--- src/rtl/ssp_cfg_arbiter_if.sv ---
`default_nettype none
// ============================================================================
//  Module   : ssp_cfg_arbiter_if
//  Brief    : Bus bundle between two config requesters, the arbiter and the
//             ssp_uart configuration port.
//  Revision : 1.0 - initial release
// ============================================================================
interface ssp_cfg_arbiter_if #(
  parameter int ADDR_W = 3,
  parameter int DATA_W = 10
);
  // requester A
  logic              a_req;
  logic              a_rd_wr;
  logic [ADDR_W-1:0] a_addr;
  logic [DATA_W-1:0] a_wdata;
  logic              a_ack;
  // requester B
  logic              b_req;
  logic              b_rd_wr;
  logic [ADDR_W-1:0] b_addr;
  logic [DATA_W-1:0] b_wdata;
  logic              b_ack;
  // shared response / status
  logic [DATA_W-1:0] rdata;
  logic              busy;
  // ssp_uart config port
  logic              cfg_enable;
  logic              cfg_rd_wr;
  logic [ADDR_W-1:0] cfg_addr;
  logic [DATA_W-1:0] cfg_wdata;
  logic [DATA_W-1:0] cfg_rdata;

  // arbiter view
  modport slave (
    input  a_req, a_rd_wr, a_addr, a_wdata,
    input  b_req, b_rd_wr, b_addr, b_wdata,
    input  cfg_rdata,
    output a_ack, b_ack, rdata, busy,
    output cfg_enable, cfg_rd_wr, cfg_addr, cfg_wdata
  );

  // requester / uart side view
  modport master (
    output a_req, a_rd_wr, a_addr, a_wdata,
    output b_req, b_rd_wr, b_addr, b_wdata,
    output cfg_rdata,
    input  a_ack, b_ack, rdata, busy,
    input  cfg_enable, cfg_rd_wr, cfg_addr, cfg_wdata
  );
endinterface
`default_nettype wire

--- src/rtl/ssp_cfg_arbiter.sv ---
`default_nettype none
// ============================================================================
//  Module   : ssp_cfg_arbiter
//  Brief    : Two-requester arbiter for the ssp_uart configuration port.
//             Each access holds cfg_enable for two cycles, then acks the
//             winner one cycle later. Round-robin on a 1-bit last-grant
//             pointer by default; defining SSP_CFG_ARB_FIXED_PRIO_EN gives
//             requester A fixed priority instead.
//  Revision : 1.0 - initial release
// ============================================================================
module ssp_cfg_arbiter #(
  parameter int ADDR_W = 3,
  parameter int DATA_W = 10
) (
  input  wire logic         clk,
  input  wire logic         rst,   // asynchronous, active-low
  ssp_cfg_arbiter_if.slave  bus
);

  typedef enum logic [1:0] {
    IDLE = 2'd0,
    ACC1 = 2'd1,
    ACC2 = 2'd2,
    RESP = 2'd3
  } state_t;

  state_t            r_state;
  state_t            w_state_nxt;

  // grant owner of the access in flight: 0 = A, 1 = B
  logic              r_grant;
  logic              w_grant_nxt;

  logic              r_cfg_enable, w_cfg_enable_nxt;
  logic              r_cfg_rd_wr,  w_cfg_rd_wr_nxt;
  logic [ADDR_W-1:0] r_cfg_addr,   w_cfg_addr_nxt;
  logic [DATA_W-1:0] r_cfg_wdata,  w_cfg_wdata_nxt;
  logic              r_a_ack,      w_a_ack_nxt;
  logic              r_b_ack,      w_b_ack_nxt;
  logic [DATA_W-1:0] r_rdata,      w_rdata_nxt;
  logic              r_busy,       w_busy_nxt;

  logic              w_a_wins;

`ifdef SSP_CFG_ARB_FIXED_PRIO_EN
  // A beats B whenever it is requesting
  assign w_a_wins = bus.a_req;
`else
  // 0 = A was granted last, 1 = B was granted last
  logic              r_last_grant, w_last_grant_nxt;
  // A wins when alone, or on a tie when B had the previous grant
  assign w_a_wins = bus.a_req & (~bus.b_req | r_last_grant);
`endif

  // next-state and next-output computation
  always_comb begin
    w_state_nxt      = r_state;
    w_grant_nxt      = r_grant;
    w_cfg_enable_nxt = r_cfg_enable;
    w_cfg_rd_wr_nxt  = r_cfg_rd_wr;
    w_cfg_addr_nxt   = r_cfg_addr;
    w_cfg_wdata_nxt  = r_cfg_wdata;
    w_a_ack_nxt      = 1'b0;
    w_b_ack_nxt      = 1'b0;
    w_rdata_nxt      = r_rdata;
`ifndef SSP_CFG_ARB_FIXED_PRIO_EN
    w_last_grant_nxt = r_last_grant;
`endif
    case (r_state)
      IDLE: begin
        if (bus.a_req || bus.b_req) begin
          w_state_nxt      = ACC1;
          w_grant_nxt      = ~w_a_wins;
          w_cfg_enable_nxt = 1'b1;
          w_cfg_rd_wr_nxt  = w_a_wins ? bus.a_rd_wr : bus.b_rd_wr;
          w_cfg_addr_nxt   = w_a_wins ? bus.a_addr  : bus.b_addr;
          w_cfg_wdata_nxt  = w_a_wins ? bus.a_wdata : bus.b_wdata;
`ifndef SSP_CFG_ARB_FIXED_PRIO_EN
          w_last_grant_nxt = ~w_a_wins;
`endif
        end
      end
      ACC1: begin
        w_state_nxt = ACC2;
      end
      ACC2: begin
        // writes return zero so stale read data never leaks into a write ack
        w_state_nxt      = RESP;
        w_cfg_enable_nxt = 1'b0;
        w_rdata_nxt      = r_cfg_rd_wr ? bus.cfg_rdata : '0;
        w_a_ack_nxt      = ~r_grant;
        w_b_ack_nxt      = r_grant;
      end
      RESP: begin
        w_state_nxt = IDLE;
      end
      default: begin
        w_state_nxt = IDLE;
      end
    endcase
    w_busy_nxt = (w_state_nxt != IDLE);
  end

  // state and registered outputs; reset aborts any access in flight
  always_ff @(posedge clk or negedge rst) begin
    if (!rst) begin
      r_state      <= IDLE;
      r_grant      <= 1'b0;
      r_cfg_enable <= 1'b0;
      r_cfg_rd_wr  <= 1'b0;
      r_cfg_addr   <= '0;
      r_cfg_wdata  <= '0;
      r_a_ack      <= 1'b0;
      r_b_ack      <= 1'b0;
      r_rdata      <= '0;
      r_busy       <= 1'b0;
`ifndef SSP_CFG_ARB_FIXED_PRIO_EN
      r_last_grant <= 1'b1;
`endif
    end else begin
      r_state      <= w_state_nxt;
      r_grant      <= w_grant_nxt;
      r_cfg_enable <= w_cfg_enable_nxt;
      r_cfg_rd_wr  <= w_cfg_rd_wr_nxt;
      r_cfg_addr   <= w_cfg_addr_nxt;
      r_cfg_wdata  <= w_cfg_wdata_nxt;
      r_a_ack      <= w_a_ack_nxt;
      r_b_ack      <= w_b_ack_nxt;
      r_rdata      <= w_rdata_nxt;
      r_busy       <= w_busy_nxt;
`ifndef SSP_CFG_ARB_FIXED_PRIO_EN
      r_last_grant <= w_last_grant_nxt;
`endif
    end
  end

  assign bus.cfg_enable = r_cfg_enable;
  assign bus.cfg_rd_wr  = r_cfg_rd_wr;
  assign bus.cfg_addr   = r_cfg_addr;
  assign bus.cfg_wdata  = r_cfg_wdata;
  assign bus.a_ack      = r_a_ack;
  assign bus.b_ack      = r_b_ack;
  assign bus.rdata      = r_rdata;
  assign bus.busy       = r_busy;

endmodule
`default_nettype wire
--- src/flat_wrapper.sv ---
// flat-port wrapper written by rule: the top's interface ports become plain ports
module ssp_cfg_arbiter_flat 
#(
  parameter int ADDR_W = 3,
  parameter int DATA_W = 10
)
  (clk, rst, bus_a_req, bus_a_rd_wr, bus_a_addr, bus_a_wdata, bus_b_req, bus_b_rd_wr, bus_b_addr, bus_b_wdata, bus_cfg_rdata, bus_a_ack, bus_b_ack, bus_rdata, bus_busy, bus_cfg_enable, bus_cfg_rd_wr, bus_cfg_addr, bus_cfg_wdata);
  ssp_cfg_arbiter_if #(.ADDR_W(ADDR_W), .DATA_W(DATA_W)) bus_i ();
  input  wire logic clk;
  input  wire logic rst;
  input wire logic [$bits(bus_i.a_req)-1:0] bus_a_req;
  input wire logic [$bits(bus_i.a_rd_wr)-1:0] bus_a_rd_wr;
  input wire logic [$bits(bus_i.a_addr)-1:0] bus_a_addr;
  input wire logic [$bits(bus_i.a_wdata)-1:0] bus_a_wdata;
  input wire logic [$bits(bus_i.b_req)-1:0] bus_b_req;
  input wire logic [$bits(bus_i.b_rd_wr)-1:0] bus_b_rd_wr;
  input wire logic [$bits(bus_i.b_addr)-1:0] bus_b_addr;
  input wire logic [$bits(bus_i.b_wdata)-1:0] bus_b_wdata;
  input wire logic [$bits(bus_i.cfg_rdata)-1:0] bus_cfg_rdata;
  output wire logic [$bits(bus_i.a_ack)-1:0] bus_a_ack;
  output wire logic [$bits(bus_i.b_ack)-1:0] bus_b_ack;
  output wire logic [$bits(bus_i.rdata)-1:0] bus_rdata;
  output wire logic [$bits(bus_i.busy)-1:0] bus_busy;
  output wire logic [$bits(bus_i.cfg_enable)-1:0] bus_cfg_enable;
  output wire logic [$bits(bus_i.cfg_rd_wr)-1:0] bus_cfg_rd_wr;
  output wire logic [$bits(bus_i.cfg_addr)-1:0] bus_cfg_addr;
  output wire logic [$bits(bus_i.cfg_wdata)-1:0] bus_cfg_wdata;
  assign bus_i.a_req = bus_a_req;
  assign bus_i.a_rd_wr = bus_a_rd_wr;
  assign bus_i.a_addr = bus_a_addr;
  assign bus_i.a_wdata = bus_a_wdata;
  assign bus_i.b_req = bus_b_req;
  assign bus_i.b_rd_wr = bus_b_rd_wr;
  assign bus_i.b_addr = bus_b_addr;
  assign bus_i.b_wdata = bus_b_wdata;
  assign bus_i.cfg_rdata = bus_cfg_rdata;
  assign bus_a_ack = bus_i.a_ack;
  assign bus_b_ack = bus_i.b_ack;
  assign bus_rdata = bus_i.rdata;
  assign bus_busy = bus_i.busy;
  assign bus_cfg_enable = bus_i.cfg_enable;
  assign bus_cfg_rd_wr = bus_i.cfg_rd_wr;
  assign bus_cfg_addr = bus_i.cfg_addr;
  assign bus_cfg_wdata = bus_i.cfg_wdata;
  ssp_cfg_arbiter #(.ADDR_W(ADDR_W), .DATA_W(DATA_W)) u_core (.clk(clk), .rst(rst), .bus(bus_i));
endmodule
--- config.mk ---
export PLATFORM = ihp-sg13g2
export DESIGN_NAME = ssp_cfg_arbiter_flat
export DESIGN_NICKNAME = d
export VERILOG_FILES = /design/src/rtl/ssp_cfg_arbiter_if.sv /design/src/rtl/ssp_cfg_arbiter.sv /design/src/flat_wrapper.sv
export SDC_FILE = /design/constraint.sdc
export NUM_CORES = 1
export LEC_CHECK = 0
export CORE_UTILIZATION = 54
export DETAILED_ROUTE_END_ITERATION = 8
export DONT_BUFFER_PORTS = 1
export GPL_TIMING_DRIVEN = 0
export HOLD_SLACK_MARGIN = 0.02
export PLACE_DENSITY_LB_ADDON = 0.3
export SKIP_CTS_REPAIR_TIMING = 1
export SLEW_MARGIN = 15
export SYNTH_ARGS = -nofsm -noshare
export SYNTH_HDL_FRONTEND = slang
export SYNTH_SLANG_ARGS = --single-unit
--- constraint.sdc ---
create_clock -name clk -period 1 [get_ports clk]
set_input_delay 0.2 -clock clk [delete_from_list [all_inputs] [get_ports clk]]
set_output_delay 0.2 -clock clk [all_outputs]
set_load 0.1 [all_outputs]
After elaboration in Yosys (flattened, before gate mapping)
Index checks and enable logic that the tools add are counted.
{"block": "totals", "reg_bits": 32, "inputBits": 42, "word_cells": 36, "output_inout_bits": 28}
{"block": "classes", "reduce_logical": 6, "n_eq_ne": 4, "n_mux": 10, "n_bitwise": 5}
{"cell": "$mux 10", "count": 2}
{"cell": "$pmux 2 s4", "count": 1}
{"cell": "$eq 2x2->1 const B", "count": 2}
{"cell": "$mux 1", "count": 4}
{"cell": "$reduce_and 2->1", "count": 2}
{"cell": "$reduce_bool 2->1", "count": 2}
{"cell": "$mux 3", "count": 1}
{"cell": "$not 1->1", "count": 3}
{"cell": "$eq 2x1->1 const B", "count": 1}
{"cell": "$logic_not 2->1", "count": 1}
{"cell": "$mux 2", "count": 1}
{"cell": "$ne 2x1->1 const B", "count": 1}
{"cell": "$pmux 1 s2", "count": 1}
{"cell": "$and 1x1->1", "count": 1}
{"cell": "$logic_or 1x1->1", "count": 1}
{"cell": "$or 1x1->1", "count": 1}

Depth between registers and ports, before layout
Gate-level depths: netlist (run 1).
{"block": "logic_depth", "word_depth": 4, "mapped_depth": 6, "ltp_nobuf": 3}

Worst setup path after synthesis (run 1)
OpenSTA, ideal clock, no wires.
{"block": "synth_path", "path_type": "reg-to-reg", "startpoint": "register u_core.r_cfg_rd_wr (netlist: u_core.bus.cfg_rd_wr)", "endpoint": "register u_core.r_rdata[1] (netlist: u_core.bus.rdata[1])", "path_buffers": 1, "path_stages_with_launch": 4, "path_slack_ns": 0.054, "arrival_ns": 0.818, "cell_sequence": "dfrbpq_1 > buf_1 > nand2_1 > o21ai_1"}
{"block": "synth_via", "elab_chain_cells": 1}
{"item": "from (decl)", "line_no": "ssp_cfg_arbiter.sv:35", "text": "logic r_cfg_rd_wr, w_cfg_rd_wr_nxt;"}
{"item": "from (signal assigned)", "line_no": "ssp_cfg_arbiter.sv:124", "text": "r_cfg_rd_wr <= w_cfg_rd_wr_nxt;"}
{"item": "$mux 10", "line_no": "ssp_cfg_arbiter.sv:90", "text": "w_rdata_nxt = r_cfg_rd_wr ? bus.cfg_rdata : '0;"}
{"item": "to (signal assigned)", "line_no": "ssp_cfg_arbiter.sv:129", "text": "r_rdata <= w_rdata_nxt;"}
{"item": "to (decl)", "line_no": "ssp_cfg_arbiter.sv:40", "text": "logic [DATA_W-1:0] r_rdata, w_rdata_nxt;"}
Every way passes these cells.
A chain may end at the register's enable or synchronous reset.

Worst setup path in the final report (run 1)
{"block": "layout_path", "startpoint": "register u_core.r_last_grant", "endpoint": "register u_core.r_cfg_wdata[8] (netlist: u_core.bus.cfg_wdata[8])"}
{"block": "layout_via", "elab_chain_cells": 3}
{"item": "from (decl)", "line_no": "ssp_cfg_arbiter.sv:50", "text": "logic r_last_grant, w_last_grant_nxt;"}
{"item": "from (signal assigned)", "line_no": "ssp_cfg_arbiter.sv:132", "text": "r_last_grant <= w_last_grant_nxt;"}
{"item": "$or 1x1->1", "line_no": "ssp_cfg_arbiter.sv:52", "text": "assign w_a_wins = bus.a_req & (~bus.b_req | r_last_grant);"}
{"item": "$and 1x1->1", "line_no": "ssp_cfg_arbiter.sv:52"}
{"item": "$mux 10", "line_no": "ssp_cfg_arbiter.sv:77", "text": "w_cfg_wdata_nxt = w_a_wins ? bus.a_wdata : bus.b_wdata;"}
{"item": "to (signal assigned)", "line_no": "ssp_cfg_arbiter.sv:126", "text": "r_cfg_wdata <= w_cfg_wdata_nxt;"}
{"item": "to (decl)", "line_no": "ssp_cfg_arbiter.sv:37", "text": "logic [DATA_W-1:0] r_cfg_wdata, w_cfg_wdata_nxt;"}
Every way passes these cells.

==> flow_metrics.env, run 1 <==
export IMPL_r2r_setup_slack_ns=0.06
export IMPL_drv_cap=0
export IMPL_grt_usage_pct=7.38
export IMPL_cts_tree="done"
export IMPL_max_stage_delay_ns=0.20
export IMPL_place_area_um2=2920
export IMPL_hold_path_class="in -> async"
export IMPL_ys_top_cells_by_count="dfrbpq_1 (32), o21ai_1 (26), nand2_1 (22)"
export IMPL_rows=18
export IMPL_rsz0062_at_grt="false"
export IMPL_reg2reg_to="u_core.bus.cfg_wdata[8]"
export IMPL_end_kind="flip-flop"
export IMPL_leakagePower_nw=133
export IMPL_fill_cells=243
export IMPL_n_tap_cell=0
export IMPL_max_freq_mhz=1060
export IMPL_syn_area_um2=2830
export IMPL_r2r_worst_path_cells=5
export IMPL_crit_path_max_fanout=8
export IMPL_cp_slowest_cell="dfrbpq_1"
export IMPL_crit_arrival_ns=1.02
export IMPL_synth_top_area_share_pct=55.4
export IMPL_synth_top_area_cell="dfrbpq_1"
export IMPL_critPathRequiredTime_ns=1.08
export IMPL_fp_dieH_um=107
export IMPL_drt_iter0_drc=47
export IMPL_grt_pass1_wl_um=8910
export IMPL_tns_ns=0
export IMPL_grt_max_degree=33
export IMPL_synth_fp_nets=209
export IMPL_cts_max_path_buffers=2
export IMPL_tightest_slew_ns=0.457
export IMPL_nets=234
export IMPL_synth_seq_area_share_pct=55.4
export IMPL_clk_pin_slew_ns=0.04
export IMPL_setup_viol=0
export IMPL_grt_pass1_vias=1285
export IMPL_slew_headroom_pct=81.8
export IMPL_grt_overflow_total=0
export IMPL_h_tree_depth=3
export IMPL_finalCritPeriodShare_pct=94.1
export IMPL_worstReg2RegStart="u_core.r_last_grant"
export IMPL_ys_types=17
export IMPL_postSynthCellCount=167
export IMPL_vdd_drop_max_uv=10400
export IMPL_syn_avg_cell_area_um2=16.9
export IMPL_clk_latency_ns=0.21
export IMPL_dp_slack_ns=-0.124
export IMPL_dp_hpwl_um=4720
export IMPL_wl_per_cell_um=31.3
export IMPL_n_antenna_cell=0
export IMPL_drt_first_pass_iters=4
export IMPL_antenna_found_initial=0
export IMPL_fp_dieW_um=107
export IMPL_area_growth_pct=9.36
export IMPL_clock_sinks=32
export IMPL_num_io_pins=70
export IMPL_root_buffer="buf_4"
export IMPL_hold_worst_slack_ns=0.0807
export IMPL_start_util_pct=57.8
export IMPL_power_w=0.00619
export IMPL_yosysMostFrequentCell="dfrbpq_1"
export IMPL_min_period_ns=0.941
export IMPL_layout_drive_gt1_share_pct=13.2
export IMPL_cp_common_cell="buf_2"
export IMPL_ys_ff_latch=32
export IMPL_status="finished, final reports clean"
export IMPL_fin_worst_skew_ns=0.00608
export IMPL_drc=0
export IMPL_numCtsBuffers=9
export IMPL_critPathLaunch="u_core.r_last_grant"
export IMPL_metal3_length_um=2730
export IMPL_synthTopCellsByArea="dfrbpq_1 (55%), o21ai_1 (8.3%), a221oi_1 (7.2%)"
export IMPL_wl_metal4_um=165
export IMPL_synthFlopType="dfrbpq_1"
export IMPL_worstPathCellList="and2_1 > buf_2 > buf_2 > o21ai_1 > a22oi_1"
export IMPL_drt_wl_total_um=5940
export IMPL_stdcell_area_um2=3100
export IMPL_top_layer_used="Metal5"
export IMPL_power_density_nw_per_um2=2000
export IMPL_synth_warnings=1
export IMPL_drv_fanout=0
export IMPL_layout_setup_ws_ns=0.0591
export IMPL_place_gp_congestion=0.557
export IMPL_ant_nets=0
export IMPL_finalHoldViolations=0
export IMPL_vias=1312
export IMPL_die_area_um2=11500
export IMPL_critPathKind="reg -> reg"
export IMPL_viasPerCell=6.91
export IMPL_core_um2=4900
export IMPL_final_max_slew_viol_count=0
export IMPL_setup_worst_path_end="u_core.bus.cfg_wdata[8]"
export IMPL_wl_metal2_um=3020
export IMPL_worst_setup_path_start_kind="flip-flop"
export IMPL_port_buffers=0
## worst min path at each step
| stage | startpoint | end | slack, ns | cells past startpoint |
|---|---|---|---|---|
| after global routing | rst | u_core.bus.cfg_addr[1] | 0.07 | 0 |
| final | rst | u_core.bus.cfg_addr[1] | 0.08 | 0 |
| after floorplan | u_core.r_grant | u_core.bus.a_ack | 0.23 | 1 |
| after CTS | rst | u_core.bus.cfg_addr[1] | 0.08 | 0 |
| after detailed placement | u_core.r_grant | u_core.bus.a_ack | 0.24 | 1 |
| after global placement | u_core.r_grant | u_core.bus.a_ack | 0.24 | 1 |
## registers in the layout (all words and copies together), names as in the netlist
signal and cells:
u_core.bus.cfg_wdata 10, u_core.bus.rdata 10, u_core.bus.cfg_addr 3, u_core.r_state 2
u_core.bus.a_ack 1, u_core.bus.b_ack 1, u_core.bus.busy 1, u_core.bus.cfg_enable 1
u_core.bus.cfg_rd_wr 1, u_core.r_grant 1, u_core.r_last_grant 1
## per-layer routing
metal	global-route usage [%]	vias to the layer above
Metal2	19.0	620
Metal3	11.5	33
Metal4	0	2
Metal5	0	-
Metal1	-	657
## critical path: cells and delay by family (launching register included)
| family | cells | cell delay, ns |
|---|---|---|
| AO/OA/AOI/OAI | 2 | 0.17 |
| buffers and inverters | 2 | 0.27 |
| flip-flops | 1 | 0.20 |
| AND/OR/NAND/NOR | 1 | 0.18 |
## placed cells by master (no fill, tap or decap), types with 2 or more instances in the layout
cell,count
buf_8,2
dfrbpq_2,3
a22oi_1,14
inv_1,18
buf_4,9
a21o_1,2
a221oi_1,14
and2_1,15
buf_1,18
dfrbpq_1,29
nand2b_1,2
o21ai_1,26
buf_2,8
nor2_1,3
nor3_1,2
nand2_1,21
## area by class of cell
cell class              instances  area (µm²)  area share (%)
inverters                      18        98.0            3.17
plain buffers                  13         136            4.40
multi-input cells             102         998            32.2
flip-flops and latches         32        1570            50.8
repair buffers                 16         160            5.16
clock buffers                   9         131            4.22
## logic make-up (layout without fill, tap and decap cells)
logic type             count (synthesis)  count (layout)  share of synthesized area (%)
AOI/OAI and AO/OA                     57              57                           22.3
DFF                                   32              32                           55.4
and+or+nand+nor                       45              45                           12.8
buffers and inverters                 33              56                           9.49
## report_power, final
group          total (W)  internal [W]  switching (W)
sequential       0.00445       0.00254        0.00191
clock           0.000611      0.000328       0.000282
combinational    0.00113      0.000534       0.000595
total            0.00619       0.00341        0.00279
## metrics by stage
stage	utilization, %	std cells
after floorplan	-	167
after global placement	57.8	167
after detailed placement	59.6	179
after CTS	62.2	188
after global routing	63.2	190
final	63.2	190
No activity file was read; power rests on OpenSTA's default activity.
==> run 2, diff against run 1 <==
--- a/config.mk
+++ b/config.mk
@@ -5,6 +5,7 @@
 export SDC_FILE = /design/constraint.sdc
 export NUM_CORES = 1
 export LEC_CHECK = 0
+export CORE_MARGIN = 17
 export CORE_UTILIZATION = 54
 export DETAILED_ROUTE_END_ITERATION = 8
 export DONT_BUFFER_PORTS = 1
==> flow_metrics.env, run 2 (same netlist as run 1, synthesis figures left out) <==
export IMPL_status="finished, final reports clean"
export IMPL_slew_headroom_pct=81.6
export IMPL_fp_dieH_um=106
export IMPL_reg2reg_to="u_core.bus.cfg_wdata[2]"
export IMPL_area_sequential_um2=1570
export IMPL_h_tree_depth=3
export IMPL_vias=1298
export IMPL_root_buffer="buf_4"
export IMPL_finalHoldViolations=0
export IMPL_layout_drive_gt1_share_pct=14.2
export IMPL_power_w=0.00621
export IMPL_final_max_slew_viol_count=0
export IMPL_numCtsBuffers=9
export IMPL_drv_fanout=0
export IMPL_p_int_w=0.00341
export IMPL_worstReg2RegStart="u_core.r_state[0]"
export IMPL_finalCritPeriodShare_pct=95.0
export IMPL_crit_path_max_fanout=8
export IMPL_die_area_um2=11300
export IMPL_clk_latency_ns=0.22
export IMPL_end_kind="flip-flop"
export IMPL_wl_per_cell_um=32.6
export IMPL_grt_usage_pct=7.70
export IMPL_fin_worst_skew_ns=0.00512
export IMPL_place_area_um2=2920
export IMPL_r2r_worst_path_cells=6
export IMPL_clock_sinks=32
export IMPL_viasPerCell=6.83
export IMPL_wl_metal4_um=272
export IMPL_grt_max_degree=33
export IMPL_critPathRequiredTime_ns=1.09
export IMPL_ant_nets=0
export IMPL_grt_overflow_total=0
export IMPL_max_freq_mhz=1050
export IMPL_p_clk_share_pct=9.8
export IMPL_layout_commonest_cell="dfrbpq_1"
export IMPL_metal3_length_um=2730
export IMPL_drv_cap=0
export IMPL_fill_cells=258
export IMPL_start_util_pct=57.8
export IMPL_tightest_slew_ns=0.460
export IMPL_wl_metal2_um=3190
export IMPL_multiInputGateArea_um2=1000
export IMPL_n_tap_cell=0
export IMPL_sw_frac_of_total_pct=45.1
export IMPL_drt_iter0_drc=87
export IMPL_vdd_drop_max_uv=12800
export IMPL_port_buffers=0
export IMPL_grt_pass1_vias=1313
export IMPL_core_um2=4900
export IMPL_power_density_nw_per_um2=2000
export IMPL_clk_pin_slew_ns=0.04
export IMPL_drt_first_pass_iters=4
export IMPL_setup_viol=0
export IMPL_crit_arrival_ns=1.04
export IMPL_drc=0
export IMPL_p_comb_share_pct=18.5
export IMPL_stdcell_area_um2=3100
export IMPL_min_period_ns=0.950
export IMPL_drt_wl_total_um=6190
export IMPL_cts_max_path_buffers=2
export IMPL_p_sw_w=0.00280
export IMPL_cts_tree="done"
export IMPL_r2r_setup_slack_ns=0.05
export IMPL_fp_dieW_um=106
export IMPL_worst_setup_path_start_kind="flip-flop"
export IMPL_area_growth_pct=9.49
export IMPL_dp_hpwl_um=4610
export IMPL_num_io_pins=70
export IMPL_antenna_found_initial=0
export IMPL_seqPwrFrac_pct=71.7
export IMPL_n_antenna_cell=0
export IMPL_critPathKind="reg -> reg"
export IMPL_rows=18
export IMPL_nets=234
export IMPL_hold_path_class="in -> async"
export IMPL_grt_pass1_wl_um=9100
export IMPL_final_cell_mix="dfrbpq_1 (29), o21ai_1 (26), nand2_1 (21)"
export IMPL_place_gp_congestion=0.557
export IMPL_leakagePower_nw=129
export IMPL_rsz0062_at_grt="false"
export IMPL_final_util_pct=63.3
==> run 2: through the flow <==
stage | TNS, ns | setup WS (ns) | hold WS [ns] | cells
2_1_floorplan | 0 | 0.0543 | 0.232 | 167
6_report | 0 | 0.0500 | 0.0764 | 190
5_1_grt | 0 | 0.0114 | 0.0578 | 190
3_3_place_gp | -0.229 | -0.0302 | 0.237 | 167
4_1_cts | -1.61 | -0.140 | 0.0813 | 188
3_5_place_dp | -1.77 | -0.138 | 0.239 | 179
==> run 2: area by class of cell <==
type                       instances  area share (%)
buffer                            13            4.39
clock buffer                       9            4.22
inverter                          18            3.16
multi-input combinational        102            32.3
sequential                        32            50.8
timing repair buffer              16            5.21
==> run 2: per-layer routing <==
metal / up-vias / global-route usage (%) / share of wire [%]
Metal3: 41 / 11.4 / 44
Metal5: - / 0 / 0
Metal2: 605 / 20.6 / 51
Metal1: 652 / - / -
Metal4: 0 / 0 / 4.4
==> run 2: worst max path at each step <==
stage,from,end,slack [ns],depth (start not counted)
after floorplan,u_core.bus.cfg_rd_wr,u_core.bus.rdata[1],0.05,3
after global placement,u_core.bus.cfg_rd_wr,u_core.bus.rdata[8],-0.03,3
after detailed placement,bus_a_req,u_core.bus.cfg_wdata[6],-0.14,7
after CTS,u_core.bus.cfg_rd_wr,u_core.bus.rdata[1],-0.14,4
after global routing,u_core.r_state[0],u_core.bus.cfg_wdata[2],0.01,6
final,u_core.r_state[0],u_core.bus.cfg_wdata[2],0.05,6
==> run 2: power by group through the flow <==
stage	logic (W)	registers [W]	clock network, W
after floorplan	0.000805	0.00436	0
after global placement	0.000945	0.00446	0
after detailed placement	0.00105	0.00447	0
after CTS	0.00106	0.00446	0.000621
after global routing	0.00128	0.00450	0.000672
final	0.00115	0.00445	0.000611
==> run 2: critical path, cell delays in order, from the launching register on <==
cell and delay, ns:
dfrbpq_2 0.20, or2_1 0.13, buf_8 0.08, a21o_1 0.13
buf_8 0.10, buf_1 0.09, a22oi_1 0.10
==> run 3, diff against run 2 <==
--- a/config.mk
+++ b/config.mk
@@ -9,7 +9,6 @@
 export CORE_UTILIZATION = 54
 export DETAILED_ROUTE_END_ITERATION = 8
 export DONT_BUFFER_PORTS = 1
-export GPL_TIMING_DRIVEN = 0
 export HOLD_SLACK_MARGIN = 0.02
 export PLACE_DENSITY_LB_ADDON = 0.3
 export SKIP_CTS_REPAIR_TIMING = 1
==> flow_metrics.env, run 3 (same netlist as run 1, synthesis figures left out) <==
export IMPL_vias=1352
export IMPL_clk_pin_slew_ns=0.04
export IMPL_start_util_pct=57.8
export IMPL_vdd_drop_max_uv=11800
export IMPL_fill_cells=255
export IMPL_slew_headroom_pct=91.1
export IMPL_die_area_um2=11300
export IMPL_worst_setup_path_start_kind="flip-flop"
export IMPL_end_kind="flip-flop"
export IMPL_h_tree_depth=3
export IMPL_hold_path_class="in -> async"
export IMPL_p_int_w=0.00349
export IMPL_critPathRequiredTime_ns=1.09
export IMPL_core_um2=4900
export IMPL_setup_viol=0
export IMPL_finalHoldViolations=0
export IMPL_num_io_pins=70
export IMPL_grt_max_degree=33
export IMPL_status="finished, final reports clean"
export IMPL_r2r_setup_slack_ns=0.1
export IMPL_area_growth_pct=13.1
export IMPL_tns_ns=0
export IMPL_power_density_nw_per_um2=1970
export IMPL_max_freq_mhz=1110
export IMPL_ant_nets=0
export IMPL_drv_fanout=0
export IMPL_clk_latency_ns=0.21
export IMPL_p_clk_share_pct=9.7
export IMPL_grt_overflow_total=0
export IMPL_cts_tree="done"
export IMPL_rsz0062_at_grt="false"
export IMPL_fin_worst_skew_ns=0.00450
export IMPL_min_period_ns=0.902
export IMPL_wl_per_cell_um=28.8
export IMPL_stdcell_area_um2=3200
export IMPL_tightest_slew_ns=0.222
export IMPL_layout_drive_gt1_share_pct=20.7
export IMPL_drt_first_pass_iters=5
export IMPL_r2r_worst_path_cells=5
export IMPL_drt_wl_total_um=6000
export IMPL_drv_cap=0
export IMPL_fp_dieW_um=106
export IMPL_dp_hpwl_um=4770
export IMPL_fp_dieH_um=106
export IMPL_antenna_found_initial=0
export IMPL_layout_commonest_cell="dfrbpq_1"
export IMPL_nets=252
export IMPL_hold_worst_slack_ns=0.0831
export IMPL_crit_arrival_ns=0.99
export IMPL_final_max_slew_viol_count=0
export IMPL_drc=0
export IMPL_n_tap_cell=0
export IMPL_numCtsBuffers=9
export IMPL_viasPerCell=6.50
export IMPL_root_buffer="buf_4"
export IMPL_leakagePower_nw=123
export IMPL_crit_path_max_fanout=8
export IMPL_cts_max_path_buffers=2
export IMPL_worstReg2RegStart="u_core.r_state[0]"
export IMPL_reg2reg_to="u_core.bus.cfg_wdata[1]"
export IMPL_place_area_um2=3070
export IMPL_finalCritPeriodShare_pct=90.2
export IMPL_sw_frac_of_total_pct=44.7
export IMPL_critPathKind="reg -> reg"
export IMPL_place_gp_congestion=0.574
export IMPL_grt_usage_pct=7.61
export IMPL_port_buffers=0
export IMPL_seqPwrFrac_pct=43.1
export IMPL_p_comb_share_pct=47.3
export IMPL_clock_sinks=32
export IMPL_final_cell_mix="dfrbpq_1 (32), buf_2 (31), o21ai_1 (26)"
export IMPL_grt_pass1_vias=1371
export IMPL_p_sw_w=0.00283
export IMPL_drt_iter0_drc=64
export IMPL_rows=18
export IMPL_grt_pass1_wl_um=9090
export IMPL_n_antenna_cell=0
[run 3: cell count changes in the layout (fill, tap and decap cells not counted), sizes merged]
| cell | before | now |
|---|---|---|
| buf | 38 | 56 |
[run 3: final cells by class]
class	count	area, µm²	area share, %
inverter	18	98.0	3.06
clock buffer	9	131	4.08
timing repair buffer	47	412	12.9
sequential	32	1570	49.0
multi-input combinational	102	994	31.0
[run 3: worst max-delay path by stage]
stage,end,startpoint,slack [ns],cells after the start
after floorplan,u_core.bus.rdata[1],u_core.bus.cfg_rd_wr,0.05,3
after global routing,u_core.bus.cfg_wdata[1],u_core.r_state[0],0.02,5
after global placement,u_core.bus.cfg_wdata[4],u_core.r_state[0],0.13,5
final,u_core.bus.cfg_wdata[1],u_core.r_state[0],0.1,5
after detailed placement,u_core.bus.cfg_wdata[1],u_core.r_state[0],0.08,5
after CTS,u_core.bus.cfg_wdata[1],u_core.r_state[1],0.07,5
[run 3: metal layers]
metal	vias up	share of wire [%]	GRT usage [%]	wire (µm)
Metal5	-	0.033	0	2
Metal4	2	2.4	0	143
Metal3	32	43	11.6	2560
Metal2	631	55	19.9	3290
Metal1	687	-	-	-
[run 3: metrics by stage]
step	total power [W]	std cells	setup WS, ns	utilization (%)
5_1_grt	0.00659	208	0.0163	65.4
3_3_place_gp	0.00564	199	0.129	62.6
6_report	0.00632	208	0.0981	65.4
2_1_floorplan	0.00516	167	0.0543	-
3_5_place_dp	0.00573	199	0.0761	62.6
4_1_cts	0.00634	208	0.0660	65.3
[run 3: power groups by stage]
stage | registers [W] | clock network (W) | logic, W
after floorplan | 0.00436 | 0 | 0.000805
after global placement | 0.00272 | 0 | 0.00293
after detailed placement | 0.00274 | 0 | 0.00299
after CTS | 0.00272 | 0.000626 | 0.00299
after global routing | 0.00277 | 0.000685 | 0.00314
final | 0.00272 | 0.000610 | 0.00299
[run 3: worst max-delay path, stage by stage, from the launching register on]
cell and delay [ns]:
dfrbpq_1 0.20, or2_1 0.12, buf_2 0.11, buf_2 0.13, a221oi_1 0.12, a22oi_1 0.09
